## config.mk

```make
export PLATFORM = asap7
export DESIGN_NAME = mod_add_sub_pipe_flat
export DESIGN_NICKNAME = d
export VERILOG_FILES = /design/src/rtl/mod_add_sub_pipe_if.sv /design/src/rtl/mod_add_sub_pipe.sv /design/src/flat_wrapper.sv
export SDC_FILE = /design/constraint.sdc
export NUM_CORES = 1
export LEC_CHECK = 0
export ABC_AREA = 1
export BUFFER_PORTS_ARGS = -buffer_cell BUFx4_ASAP7_75t_R
export CORE_MARGIN = 3
export CORE_UTILIZATION = 64
export CORNER = BC
export DETAILED_ROUTE_END_ITERATION = 12
export PLACE_DENSITY_LB_ADDON = 0.25
export SLEW_MARGIN = 30
export SYNTH_ARGS = -nofsm -noshare
export SYNTH_HDL_FRONTEND = slang
export SYNTH_SLANG_ARGS = --single-unit
export TNS_END_PERCENT = 5
```

## constraint.sdc

```tcl
# times in ps, capacitances in fF
create_clock -name clk -period 381 [get_ports clk]
set_input_delay 57.15 -clock clk [delete_from_list [all_inputs] [get_ports clk]]
set_output_delay 57.15 -clock clk [all_outputs]
set_load 3 [all_outputs]
```

## src/rtl/mod_add_sub_pipe_if.sv

```systemverilog
// Valid/ready operand and result channel of the pipelined modular adder/subtractor.
interface mod_add_sub_pipe_if #(
   parameter int WIDTH = 16
);
   logic             in_valid;
   logic             in_ready;
   logic [WIDTH-1:0] a;
   logic [WIDTH-1:0] b;
   logic             mode;
   logic             out_valid;
   logic             out_ready;
   logic [WIDTH-1:0] result;
   logic             wrap;

   modport master (
      output in_valid, a, b, mode, out_ready,
      input  in_ready, out_valid, result, wrap
   );

   modport slave (
      input  in_valid, a, b, mode, out_ready,
      output in_ready, out_valid, result, wrap
   );
endinterface

```

## src/rtl/mod_add_sub_pipe.sv

```systemverilog
// Two-stage modular add/subtract: S1 forms the raw WIDTH+1-bit sum/difference,
// S2 folds it back into [0, Q) and flags whether a correction was applied.
module mod_add_sub_pipe #(
   parameter int WIDTH = 16,
   parameter int Q     = 12289,
   parameter int CNT_W = 32
) (
   input  logic                clk,
   input  logic                rst,
   mod_add_sub_pipe_if.slave   bus,
   output logic [CNT_W-1:0]    op_count
);
   localparam logic [WIDTH:0] QX = (WIDTH+1)'(Q);

   logic             s1_valid;
   logic             s1_mode;
   logic [WIDTH:0]   s1_raw;
   logic             s2_valid;
   logic [WIDTH-1:0] s2_result;
   logic             s2_wrap;

   logic             s1_adv;
   logic             s2_adv;
   logic [WIDTH:0]   raw_in;
   logic [WIDTH-1:0] corr;
   logic             corr_wrap;

   always_comb begin
      s2_adv = !s2_valid || bus.out_ready;
      s1_adv = !s1_valid || s2_adv;
   end

   // Subtraction keeps the borrow in the MSB so S2 can test the sign directly.
   always_comb begin
      if (bus.mode) raw_in = {1'b0, bus.a} - {1'b0, bus.b};
      else          raw_in = {1'b0, bus.a} + {1'b0, bus.b};
   end

   always_comb begin
      corr      = s1_raw[WIDTH-1:0];
      corr_wrap = 1'b0;
      if (s1_mode) begin
         if (s1_raw[WIDTH]) begin
            corr      = WIDTH'(s1_raw + QX);
            corr_wrap = 1'b1;
         end
      end else if (s1_raw >= QX) begin
         corr      = WIDTH'(s1_raw - QX);
         corr_wrap = 1'b1;
      end
   end

   always_ff @(posedge clk) begin
      if (rst) begin
         s1_valid <= 1'b0;
         s1_mode  <= 1'b0;
         s1_raw   <= '0;
      end else if (s1_adv) begin
         s1_valid <= bus.in_valid;
         if (bus.in_valid) begin
            s1_mode <= bus.mode;
            s1_raw  <= raw_in;
         end
      end
   end

   always_ff @(posedge clk) begin
      if (rst) begin
         s2_valid  <= 1'b0;
         s2_result <= '0;
         s2_wrap   <= 1'b0;
      end else if (s2_adv) begin
         s2_valid <= s1_valid;
         if (s1_valid) begin
            s2_result <= corr;
            s2_wrap   <= corr_wrap;
         end
      end
   end

   always_ff @(posedge clk) begin
      if (rst)                              op_count <= '0;
      else if (s2_valid && bus.out_ready)   op_count <= op_count + CNT_W'(1);
   end

   assign bus.in_ready  = s1_adv;
   assign bus.out_valid = s2_valid;
   assign bus.result    = s2_result;
   assign bus.wrap      = s2_wrap;
endmodule

```

## src/flat_wrapper.sv

```systemverilog
// flat-port wrapper written by rule: the top's interface ports become plain ports
module mod_add_sub_pipe_flat 
#(
   parameter int WIDTH = 16,
   parameter int Q     = 12289,
   parameter int CNT_W = 32
)
  (clk, rst, op_count, bus_in_valid, bus_a, bus_b, bus_mode, bus_out_ready, bus_in_ready, bus_out_valid, bus_result, bus_wrap);
  mod_add_sub_pipe_if #(.WIDTH(WIDTH)) bus_i ();
  input  logic clk;
  input  logic rst;
  output logic [CNT_W-1:0] op_count;
  input wire logic [$bits(bus_i.in_valid)-1:0] bus_in_valid;
  input wire logic [$bits(bus_i.a)-1:0] bus_a;
  input wire logic [$bits(bus_i.b)-1:0] bus_b;
  input wire logic [$bits(bus_i.mode)-1:0] bus_mode;
  input wire logic [$bits(bus_i.out_ready)-1:0] bus_out_ready;
  output wire logic [$bits(bus_i.in_ready)-1:0] bus_in_ready;
  output wire logic [$bits(bus_i.out_valid)-1:0] bus_out_valid;
  output wire logic [$bits(bus_i.result)-1:0] bus_result;
  output wire logic [$bits(bus_i.wrap)-1:0] bus_wrap;
  assign bus_i.in_valid = bus_in_valid;
  assign bus_i.a = bus_a;
  assign bus_i.b = bus_b;
  assign bus_i.mode = bus_mode;
  assign bus_i.out_ready = bus_out_ready;
  assign bus_in_ready = bus_i.in_ready;
  assign bus_out_valid = bus_i.out_valid;
  assign bus_result = bus_i.result;
  assign bus_wrap = bus_i.wrap;
  mod_add_sub_pipe #(.WIDTH(WIDTH), .Q(Q), .CNT_W(CNT_W)) u_core (.clk(clk), .rst(rst), .bus(bus_i), .op_count(op_count));
endmodule
```

## Yosys cells after proc, flatten, opt, wreduce, memory -nomap -nowiden

Cells that the tools add are included.

| storage, ports and cells | value |
|---|---|
| bits in registers | 69 |
| bits in latches | 0 |
| memory bits (writable) | 0 |
| ROM bits | 0 |
| output and inout port bits | 51 |
| word-level logic and storage cells | 27 |
| memories kept | 0 |

| cells by class | value |
|---|---|
| $add $sub $neg | 5 |
| multiply operators | 0 |
| div/mod/pow operators | 0 |
| order comparisons | 1 |
| equal/unequal tests | 0 |
| shift-type cells | 0 |
| mux-type cells | 7 |
| bitwise operators | 0 |
| reductions and logical operators | 7 |

Operators by type and width:

| cell | number |
|---|---|
| 16-bit two-way mux | 3 |
| 32-bit by 1-bit adder with 32-bit output, second input constant | 1 |
| 16-bit by 16-bit adder with 17-bit output | 1 |
| 17-bit by 14-bit greater-or-equal comparator with 1-bit output, second input constant | 1 |
| 17-bit two-way mux | 1 |
| 16-bit by 16-bit subtractor with 17-bit output | 1 |
| 16-bit by 14-bit adder with 16-bit output, second input constant | 1 |
| 16-bit by 14-bit subtractor with 16-bit output, second input constant | 1 |
| 2-bit AND reduction | 2 |
| 1-bit two-way mux | 3 |
| 1-bit logical NOT | 2 |
| 1-bit logical OR | 2 |
| 1-bit logical AND | 1 |

## Depth between registers and ports, before layout

Gate-level depths: netlist (run 1).

| depth | value |
|---|---|
| depth in word-level cells | 4 |
| mapped depth | 15 |

## Least setup slack after synthesis (run 1)

No wires, ideal clock.

| timing path | value |
|---|---|
| path kind | input to register |
| from | input bus_mode |
| to | register u_core.s1_raw[16] |
| setup time | 15.4 ps |
| data arrival time | 257.8 ps |
| required time | 365.6 ps |
| setup slack | 107.8 ps |
| cell stages on the path | 15 |
| buffers on the path | 2 |
| cell sequence | BUFx6f -> BUFx12f -> AND2x2 -> AOI21x1 -> INVx1 -> FAx1 -> NAND3x1 -> AOI21x1 -> NAND2x2 -> NAND2x1 -> AOI21x1 -> NOR2x1 -> NOR2x1 -> AOI21x1 -> AOI21x1 |

| on the way | value |
|---|---|
| cells in the longest elaborated chain, start to end | 1 |

Ends and longest elaborated chain:

| element | RTL line | RTL |
|---|---|---|
| start, declared | flat_wrapper.sv:16 | `input wire logic [$bits(bus_i.mode)-1:0] bus_mode;` |
| 17-bit two-way mux | mod_add_sub_pipe.sv:35 | `if (bus.mode) raw_in = {1'b0, bus.a} - {1'b0, bus.b};` |
| end signal, assigned | mod_add_sub_pipe.sv:62 | `s1_raw <= raw_in;` |
| end, declared | mod_add_sub_pipe.sv:17 | `logic [WIDTH:0] s1_raw;` |

No other way between the ends.
A chain may end at the register's enable or synchronous reset.

## Worst setup path in the final report (run 1)

| timing path | value |
|---|---|
| from | register u_core.s1_raw[0] |
| to | register u_core.s2_result[0] (netlist: u_core.bus.result[0]) |

| on the way | value |
|---|---|
| cells in the longest elaborated chain, start to end | 3 |

Ends and longest elaborated chain:

| element | RTL line | RTL |
|---|---|---|
| 16-bit by 14-bit subtractor with 16-bit output, or another cell as far along | mod_add_sub_pipe.sv:48 | `corr = WIDTH'(s1_raw - QX);` |
| 16-bit two-way mux (on tied branches) | mod_add_sub_pipe.sv:47, mod_add_sub_pipe.sv:43 |  |
| 16-bit two-way mux * | mod_add_sub_pipe.sv:42 | `if (s1_mode) begin` |
| end signal, assigned | mod_add_sub_pipe.sv:75 | `s2_result <= corr;` |
| end, declared | mod_add_sub_pipe.sv:19 | `logic [WIDTH-1:0] s2_result;` |

Every way passes the cells marked *; elsewhere a longest branch is shown, timed or not.

==> impl_metrics.toml, run 1 <==
[logic_synthesis]
syn-num-nets = 827
ys_warn_count = 1
ys_ff_latch = 69
synth_common_cells = "140 x INVx1, 79 x AOI21x1, 70 x NOR2x1"
avgSynthCellArea_um2 = 0.112
synth_xor_area_share_pct = 7.99
syn_inst = 789
ys.flop_type = "DFFHQNx1"
ys_async_sr_fraction_pct = 0
yosysMostFrequentCell = "INVx1"
synthAdderAreaFrac_pct = 0.379
synth_comb_area_leader = "simple AND/OR/NAND/NOR gates"
syn_area_um2 = 88.5
synth_top_area_cell = "DFFHQNx1"
yosysUniqueCellTypes = 38
ys_top_cells_by_area = "DFFHQNx1 23%, AOI21x1 10%, OA21x2 7.1%"
seq_area_frac_synth_pct = 22.7
synth-simple-area-share_pct = 30.6
synth_top_area_share_pct = 22.7
synth_compound_area_share_pct = 28.3

[clocking]
clock_latency_ps = 48
cts_resized = 0
cts_tree = "built"
clock_sink_count = 69
cts-buffers-inserted = 9
h-tree-depth = 3
clkTransAtPathRegs_ps = 17
cts_hold_buf = 0
postCtsSetupRepairBufs = 0
root_buffer = "BUFx4"
cts_buffer_depth = 2

[timing]
fmax_mhz = 3680
hold_viol = 0
totalNegativeSetupSlack_ps = 0
worst_slack_ps = 110
finClkSkew_ps = 3.29
rsz0062_at_grt = "no"
setup_viol = 0
slew_headroom_pct = 63.5
final_max_slew_viol_count = 0
period_minus_slack_ps = 271
fin_crit_sh_pct = 71.2
tightest_slew_ps = 117
fin_hold_ws_ps = 29.0

[drt]
first_pass_iters = 4
via_count = 6349
wl_um = 1700
drc_errors = 0
vias_per_cell = 6.64
drtIter0Drc = 77
routedWlPerCell_um = 1.78
drtAntennaViolNets = 0

[floorplan]
die-area_um2 = 315
row_count = 42
core_um2 = 133
io_pins = 88
initial_core_util_pct = 66.6
die_x_um = 17.8
die_h_um = 17.8

[cells_and_area]
drive_gt1_share_pct = 34.4
nNetsFinal = 906
fillers = 750
final_core_util_pct = 75.2
syn_to_final_growth_pct = 12.9
n_antenna_cell = 0

[power]
netSwitchingFraction_pct = 33.6
p_clk_share_pct = 26.6
p_seq_share_pct = 37.0
p_comb_share_pct = 36.5
intPower_w = 0.000546
vdd_drop_max_mv = 3.72
p_per_area_mw_per_mm2 = 8230
p_switching_w = 0.000276
p_leak_nw = 64.1

[setup_path]
crit_path_max_fanout = 9
criticalPathCategory = "flip-flop to flip-flop"
end_kind = "flip-flop"
critPathRequiredTime_ps = 421
cp_data_arrival_time_ps = 311
cp-start-kind = "flip-flop"

[placed_design]
portBuffers = 87
place_ws_ps = 83.1
hpwl_um = 1470
gp_congestion = 0.543

[min_path]
hp-class = "input port to flip-flop"

[grt]
overflow = 0
globalRouteTotalUtil_pct = 6.51
grt_pass1_wl_um = 2790
grt_pass1_vias = 6196
grt_max_degree = 37

[outcome]
outcome = "finished, final reports clean"

[run]
drv_cap = 0
## critical path, cell delays in order (launching register included)
cell	delay, ps
DFFHQNx1	51
AND2x2	27
INVx1	11
NOR2x1	16
NAND2x1	16
AND3x1	37
OAI21x1	33
AND2x2	30
XOR2x2	24
OA21x2	15
## path summary, 6_finish.rpt
check | end | slack (ps) | startpoint | cells after the start
setup / recovery | u_core.bus.result[0] | 110 | u_core.s1_raw[0] | 9
hold / removal | u_core.s1_valid | 29 | bus_in_valid | 2
setup reg to reg | u_core.bus.result[0] | 110 | u_core.s1_raw[0] | 9
hold reg to reg | u_core.op_count[6] | 44 | u_core.op_count[6] | 1
## registers in the layout (all words and copies together), names as in the netlist
| register | flops |
|---|---|
| u_core.op_count | 32 |
| u_core.bus.result | 16 |
| u_core.bus.out_valid | 1 |
| u_core.s1_valid | 1 |
| u_core.s1_mode | 1 |
| u_core.s1_raw | 17 |
| u_core.bus.wrap | 1 |
## power groups by stage
stage               logic (W)  registers (W)  clock network, W
floorplan            0.000258       0.000311                 0
global placement     0.000297       0.000313                 0
detailed placement   0.000301       0.000313                 0
CTS                  0.000302       0.000304          0.000220
global route         0.000314       0.000305          0.000226
finish               0.000300       0.000304          0.000219
## cells by family (layout without fill, tap and decap cells)
family                   count (synthesis)  in the layout
AO/OA/AOI/OAI                          235            235
flip-flops                              69             69
buffers and inverters                  172            255
AND/OR/NAND/NOR                        267            267
adder cells (fa/ha/maj)                  2              2
XOR/XNOR                                44             44
## placed cells by master, fill, tap and decap left out, types with 2 or more instances in the layout
cell type	synthesis	final
XOR2x2	37	37
AO21x1	50	50
NAND2x2	17	17
AND3x1	40	40
OA211x2	2	2
AND4x1	4	4
NOR2x1	70	70
AND5x1	4	4
XNOR2x2	6	6
NAND2x1	48	48
INVx3	1	3
OR3x1	2	2
NAND3x1	12	12
DFFHQNx1	69	69
OA21x2	62	62
INVx1	140	140
NOR3x1	7	7
NOR2x2	12	12
INVx2	8	8
BUFx4	0	96
AND3x2	3	3
AND2x2	35	35
AOI21x1	79	79
BUFx3	1	4
OAI21x1	40	40
OR2x2	7	7
OR4x1	3	3
## stage by stage
step	std cells	total power, W	instance area [um2]
finish	956	0.000823	99.9
detailed placement	941	0.000615	98.0
global route	956	0.000845	99.9
floorplan	789	0.000569	88.5
CTS	956	0.000825	99.9
global placement	941	0.000610	98.0
## layout make-up
| type | count | area, um2 | area share (%) |
|---|---|---|---|
| Clock buffer | 13 | 1.78 | 1.78 |
| Tap cell | 84 | 2.45 | 2.45 |
| Multi-Input combinational cell | 548 | 59.5 | 59.6 |
| Timing Repair Buffer | 91 | 9.23 | 9.24 |
| Sequential cell | 69 | 20.1 | 20.1 |
| Inverter | 149 | 6.66 | 6.67 |
| Clock inverter | 2 | 0.146 | 0.146 |
## layer usage
layer	global-route usage, %	vias to the layer above	routed length (um)
M1	-	2684	-
M2	12.9	3326	622
M3	13.6	256	842
M4	2.68	83	164
M5	2.32	0	70
M6	0	0	0
M7	0	-	0
Note: power is estimated with default switching activity, not from simulation.
==> run 2, diff against run 1 <==
--- a/config.mk
+++ b/config.mk
@@ -5,10 +5,10 @@
 export SDC_FILE = /design/constraint.sdc
 export NUM_CORES = 1
 export LEC_CHECK = 0
-export ABC_AREA = 1
+export ABC_AREA = 0
 export BUFFER_PORTS_ARGS = -buffer_cell BUFx4_ASAP7_75t_R
 export CORE_MARGIN = 3
-export CORE_UTILIZATION = 64
+export CORE_UTILIZATION = 58
 export CORNER = BC
 export DETAILED_ROUTE_END_ITERATION = 12
 export PLACE_DENSITY_LB_ADDON = 0.25
==> constraint.sdc (replaced) <==
# times in ps, capacitances in fF
create_clock -name clk -period 250 [get_ports clk]
set_input_delay 37.5 -clock clk [delete_from_list [all_inputs] [get_ports clk]]
set_output_delay 37.5 -clock clk [all_outputs]
set_load 3 [all_outputs]
==> run 2 against run 1 <==
Net effect: highest routed layer unchanged; first-iteration DRC count up 44%; the run now ends with negative setup slack unresolved; critical path depth is 1 higher; sequential share of layout area grew 1.0 points; clock-buffer cell count increased by 1; sequential power is 52% higher; critical path type unchanged; global-route usage decreased by 0.36 points; fmax down 17%; synthesized area shrank 16%; flip-flop and latch count did not move; core utilization is 0.84 points higher; non-clock buffer count rose by 105; synthesized cell count decreased by 22%; critical endpoint is now u_core.op_count[30].
==> impl_metrics.toml, run 2 <==
[drt]
drtIter0Drc = 111
drc_errors = 0
vias_per_cell = 6.62
via_count = 5810
routedWlPerCell_um = 1.76
wl_um = 1540
drtAntennaViolNets = 0
first_pass_iters = 4

[grt]
grt_pass1_wl_um = 2500
overflow = 0
grt_max_degree = 51
grt_pass1_vias = 5494
globalRoutem3Util_pct = 12.3
grt_use_m2_pct = 12.8
m4_usage_pct = 2.36
top_usage_layer = "M2"
globalRouteTotalUtil_pct = 6.15

[cells_and_area]
layoutNonFillerInstCount = 877
syn_to_final_growth_pct = 27.7
largest_register = "u_core.op_count"
final_cell_mix = "105 x BUFx3, 96 x BUFx4, 82 x INVx1, 69 x DFFHQNx1, 56 x XNOR2x2"
drive_gt1_share_pct = 51.7
nNetsFinal = 828
final_core_util_pct = 76.0
largest_register_ff_count = 32
mostFrequentLayoutCell = "BUFx3"
n_antenna_cell = 0

[timing]
fin_hold_ws_ps = 4.43
setup_viol = 22
period_minus_slack_ps = 328
finClkSkew_ps = 2.93
worst_slack_ps = -78.0
rsz0062_at_grt = "yes"
final_max_slew_viol_count = 0
fin_crit_sh_pct = 131
tightest_slew_ps = 102
slew_headroom_pct = 68.1
hold_viol = 0
fmax_mhz = 3050
totalNegativeSetupSlack_ps = -825

[min_path]
hp-start = "rst"
worstHoldEndpoint = "u_core.s1_valid"
hp-class = "input port to flip-flop"
holdPathStages = 2

[placed_design]
gp_congestion = 0.527
hpwl_um = 1290
portBuffers = 87
dp_cells = 857

[outcome]
outcome = "complete, but fails checks"
failed_checks = "negative setup slack"

[floorplan]
row_count = 41
die_h_um = 17.3
core_um2 = 125
io_pins = 88
die-area_um2 = 300
initial_core_util_pct = 59.5
die_x_um = 17.3

[setup_path]
crit_path_max_fanout = 3
reg2reg_slack_ps = -78
ff2ff_path_depth = 10
criticalPathCategory = "flip-flop to flip-flop"
end_kind = "flip-flop"
crit_path_cell_trace = "OR2x2 -> OR5x1 -> OR5x1 -> OR4x1 -> OR4x1 -> OR5x1 -> OR5x1 -> OR3x1 -> XNOR2x2 -> AND2x2"
cp_data_arrival_time_ps = 368
crit-reg2reg-launch = "u_core.bus.out_valid"
critPathRequiredTime_ps = 290
reg2reg_to = "u_core.op_count[30]"
slowest_delay_ps = 39
cpMostUsedCell = "OR5x1"
cp-start-kind = "flip-flop"
crit_path_top_delay_cell = "DFFHQNx1"

[logic_synthesis]
ys_async_sr_fraction_pct = 0
yosysUniqueCellTypes = 36
syn-num-nets = 654
avgSynthCellArea_um2 = 0.121
syn_inst = 616
synth_top_area_share_pct = 27.0
ys_ff_latch = 69
ys.flop_type = "DFFHQNx1"
synth_common_cells = "83 x INVx1, 69 x DFFHQNx1, 56 x XNOR2x2"
synth_top_area_cell = "DFFHQNx1"
yosysMostFrequentCell = "INVx1"
ys_warn_count = 1
seq_area_frac_synth_pct = 27.0
syn_area_um2 = 74.4
ys_top_cells_by_area = "DFFHQNx1 27%, XNOR2x2 12%, OA211x2 5.6%"

[clocking]
cts_tree = "built"
clkTransAtPathRegs_ps = 17
clock_sink_count = 69
cts-buffers-inserted = 9
h-tree-depth = 3
root_buffer = "BUFx4"
cts_buffer_depth = 2
clock_latency_ps = 47

[power]
vdd_drop_max_mv = 11.4
p_leak_nw = 68.6
p_per_area_mw_per_mm2 = 13600

[run]
drv_cap = 0
==> run 2: changes by cell type after synthesis, moves of 16 or more <==
cell / change
INVx1: -57
AO21x1: -21
OA211x2: +34
OR4x1: +17
NOR2x1: -56
OA21x2: -41
NAND2x2: -17
OR3x1: +41
XNOR2x2: +50
BUFx2: +16
AOI21x1: -72
XOR2x2: -22
OAI21x1: -26
==> run 2: critical path: cells and delay by family, from the launching register on <==
| kind | cells | cell delay [ps] |
|---|---|---|
| AND/OR/NAND/NOR | 9 | 257 |
| flip-flops | 1 | 39 |
| XOR/XNOR | 1 | 23 |
==> run 2: report_power, final <==
group          internal [W]  total, W  switching, W
registers          0.000446  0.000463     0.0000166
logic              0.000306  0.000505      0.000198
clock network      0.000180  0.000327      0.000147
==> run 2: kinds of logic after synthesis <==
kind of cell,share of synthesized area (%)
AO/OA/AOI/OAI,20.0
AND/OR/NAND/NOR,27.1
XOR/XNOR,16.0
adder cells (fa/ha/maj),1.69
flip-flops,27.0
buffers and inverters,8.13
==> run 2: stage by stage <==
stage / total power, W / area, um2 / setup slack [ps]
floorplan: 0.000846 / 74.4 / -106
global placement: 0.000976 / 92.7 / -97.7
detailed placement: 0.000982 / 92.7 / -101
CTS: 0.00130 / 94.7 / -74.4
global route: 0.00133 / 95.0 / -82.5
finish: 0.00129 / 95.0 / -78.0
==> run 2: metal layers <==
metal,routed length [um],up-vias
M5,84,0
M4,137,64
M2,566,3040
M6,0,0
M3,753,262
M1,-,2444
M7,0,-
==> run 2: worst max-delay path by stage <==
stage	endpoint	start	slack, ps
floorplan	u_core.op_count[27]	u_core.bus.out_valid	-106
global placement	u_core.op_count[30]	bus_out_ready	-98
detailed placement	u_core.op_count[30]	bus_out_ready	-101
CTS	u_core.op_count[30]	u_core.bus.out_valid	-74
global route	u_core.op_count[30]	u_core.bus.out_valid	-83
finish	u_core.op_count[30]	u_core.bus.out_valid	-78
==> run 2: final cells by class <==
type,instances,area (um2)
clock buffers,14,1.76
clock inverters,2,0.146
fillers,661,30.0
inverters,83,3.65
multi-input cells,431,48.3
flip-flops and latches,69,20.1
well taps,82,2.39
repair buffers,196,18.6
==> run 2: what timing repair did <==
item,4_1_cts,5_1_grt
setup buffers,1,3
hold buffers,0,0
pin swaps,11,8
endpoints found under the setup margin,26,27
gates resized for setup,2,1
endpoints found under the hold margin,0,0
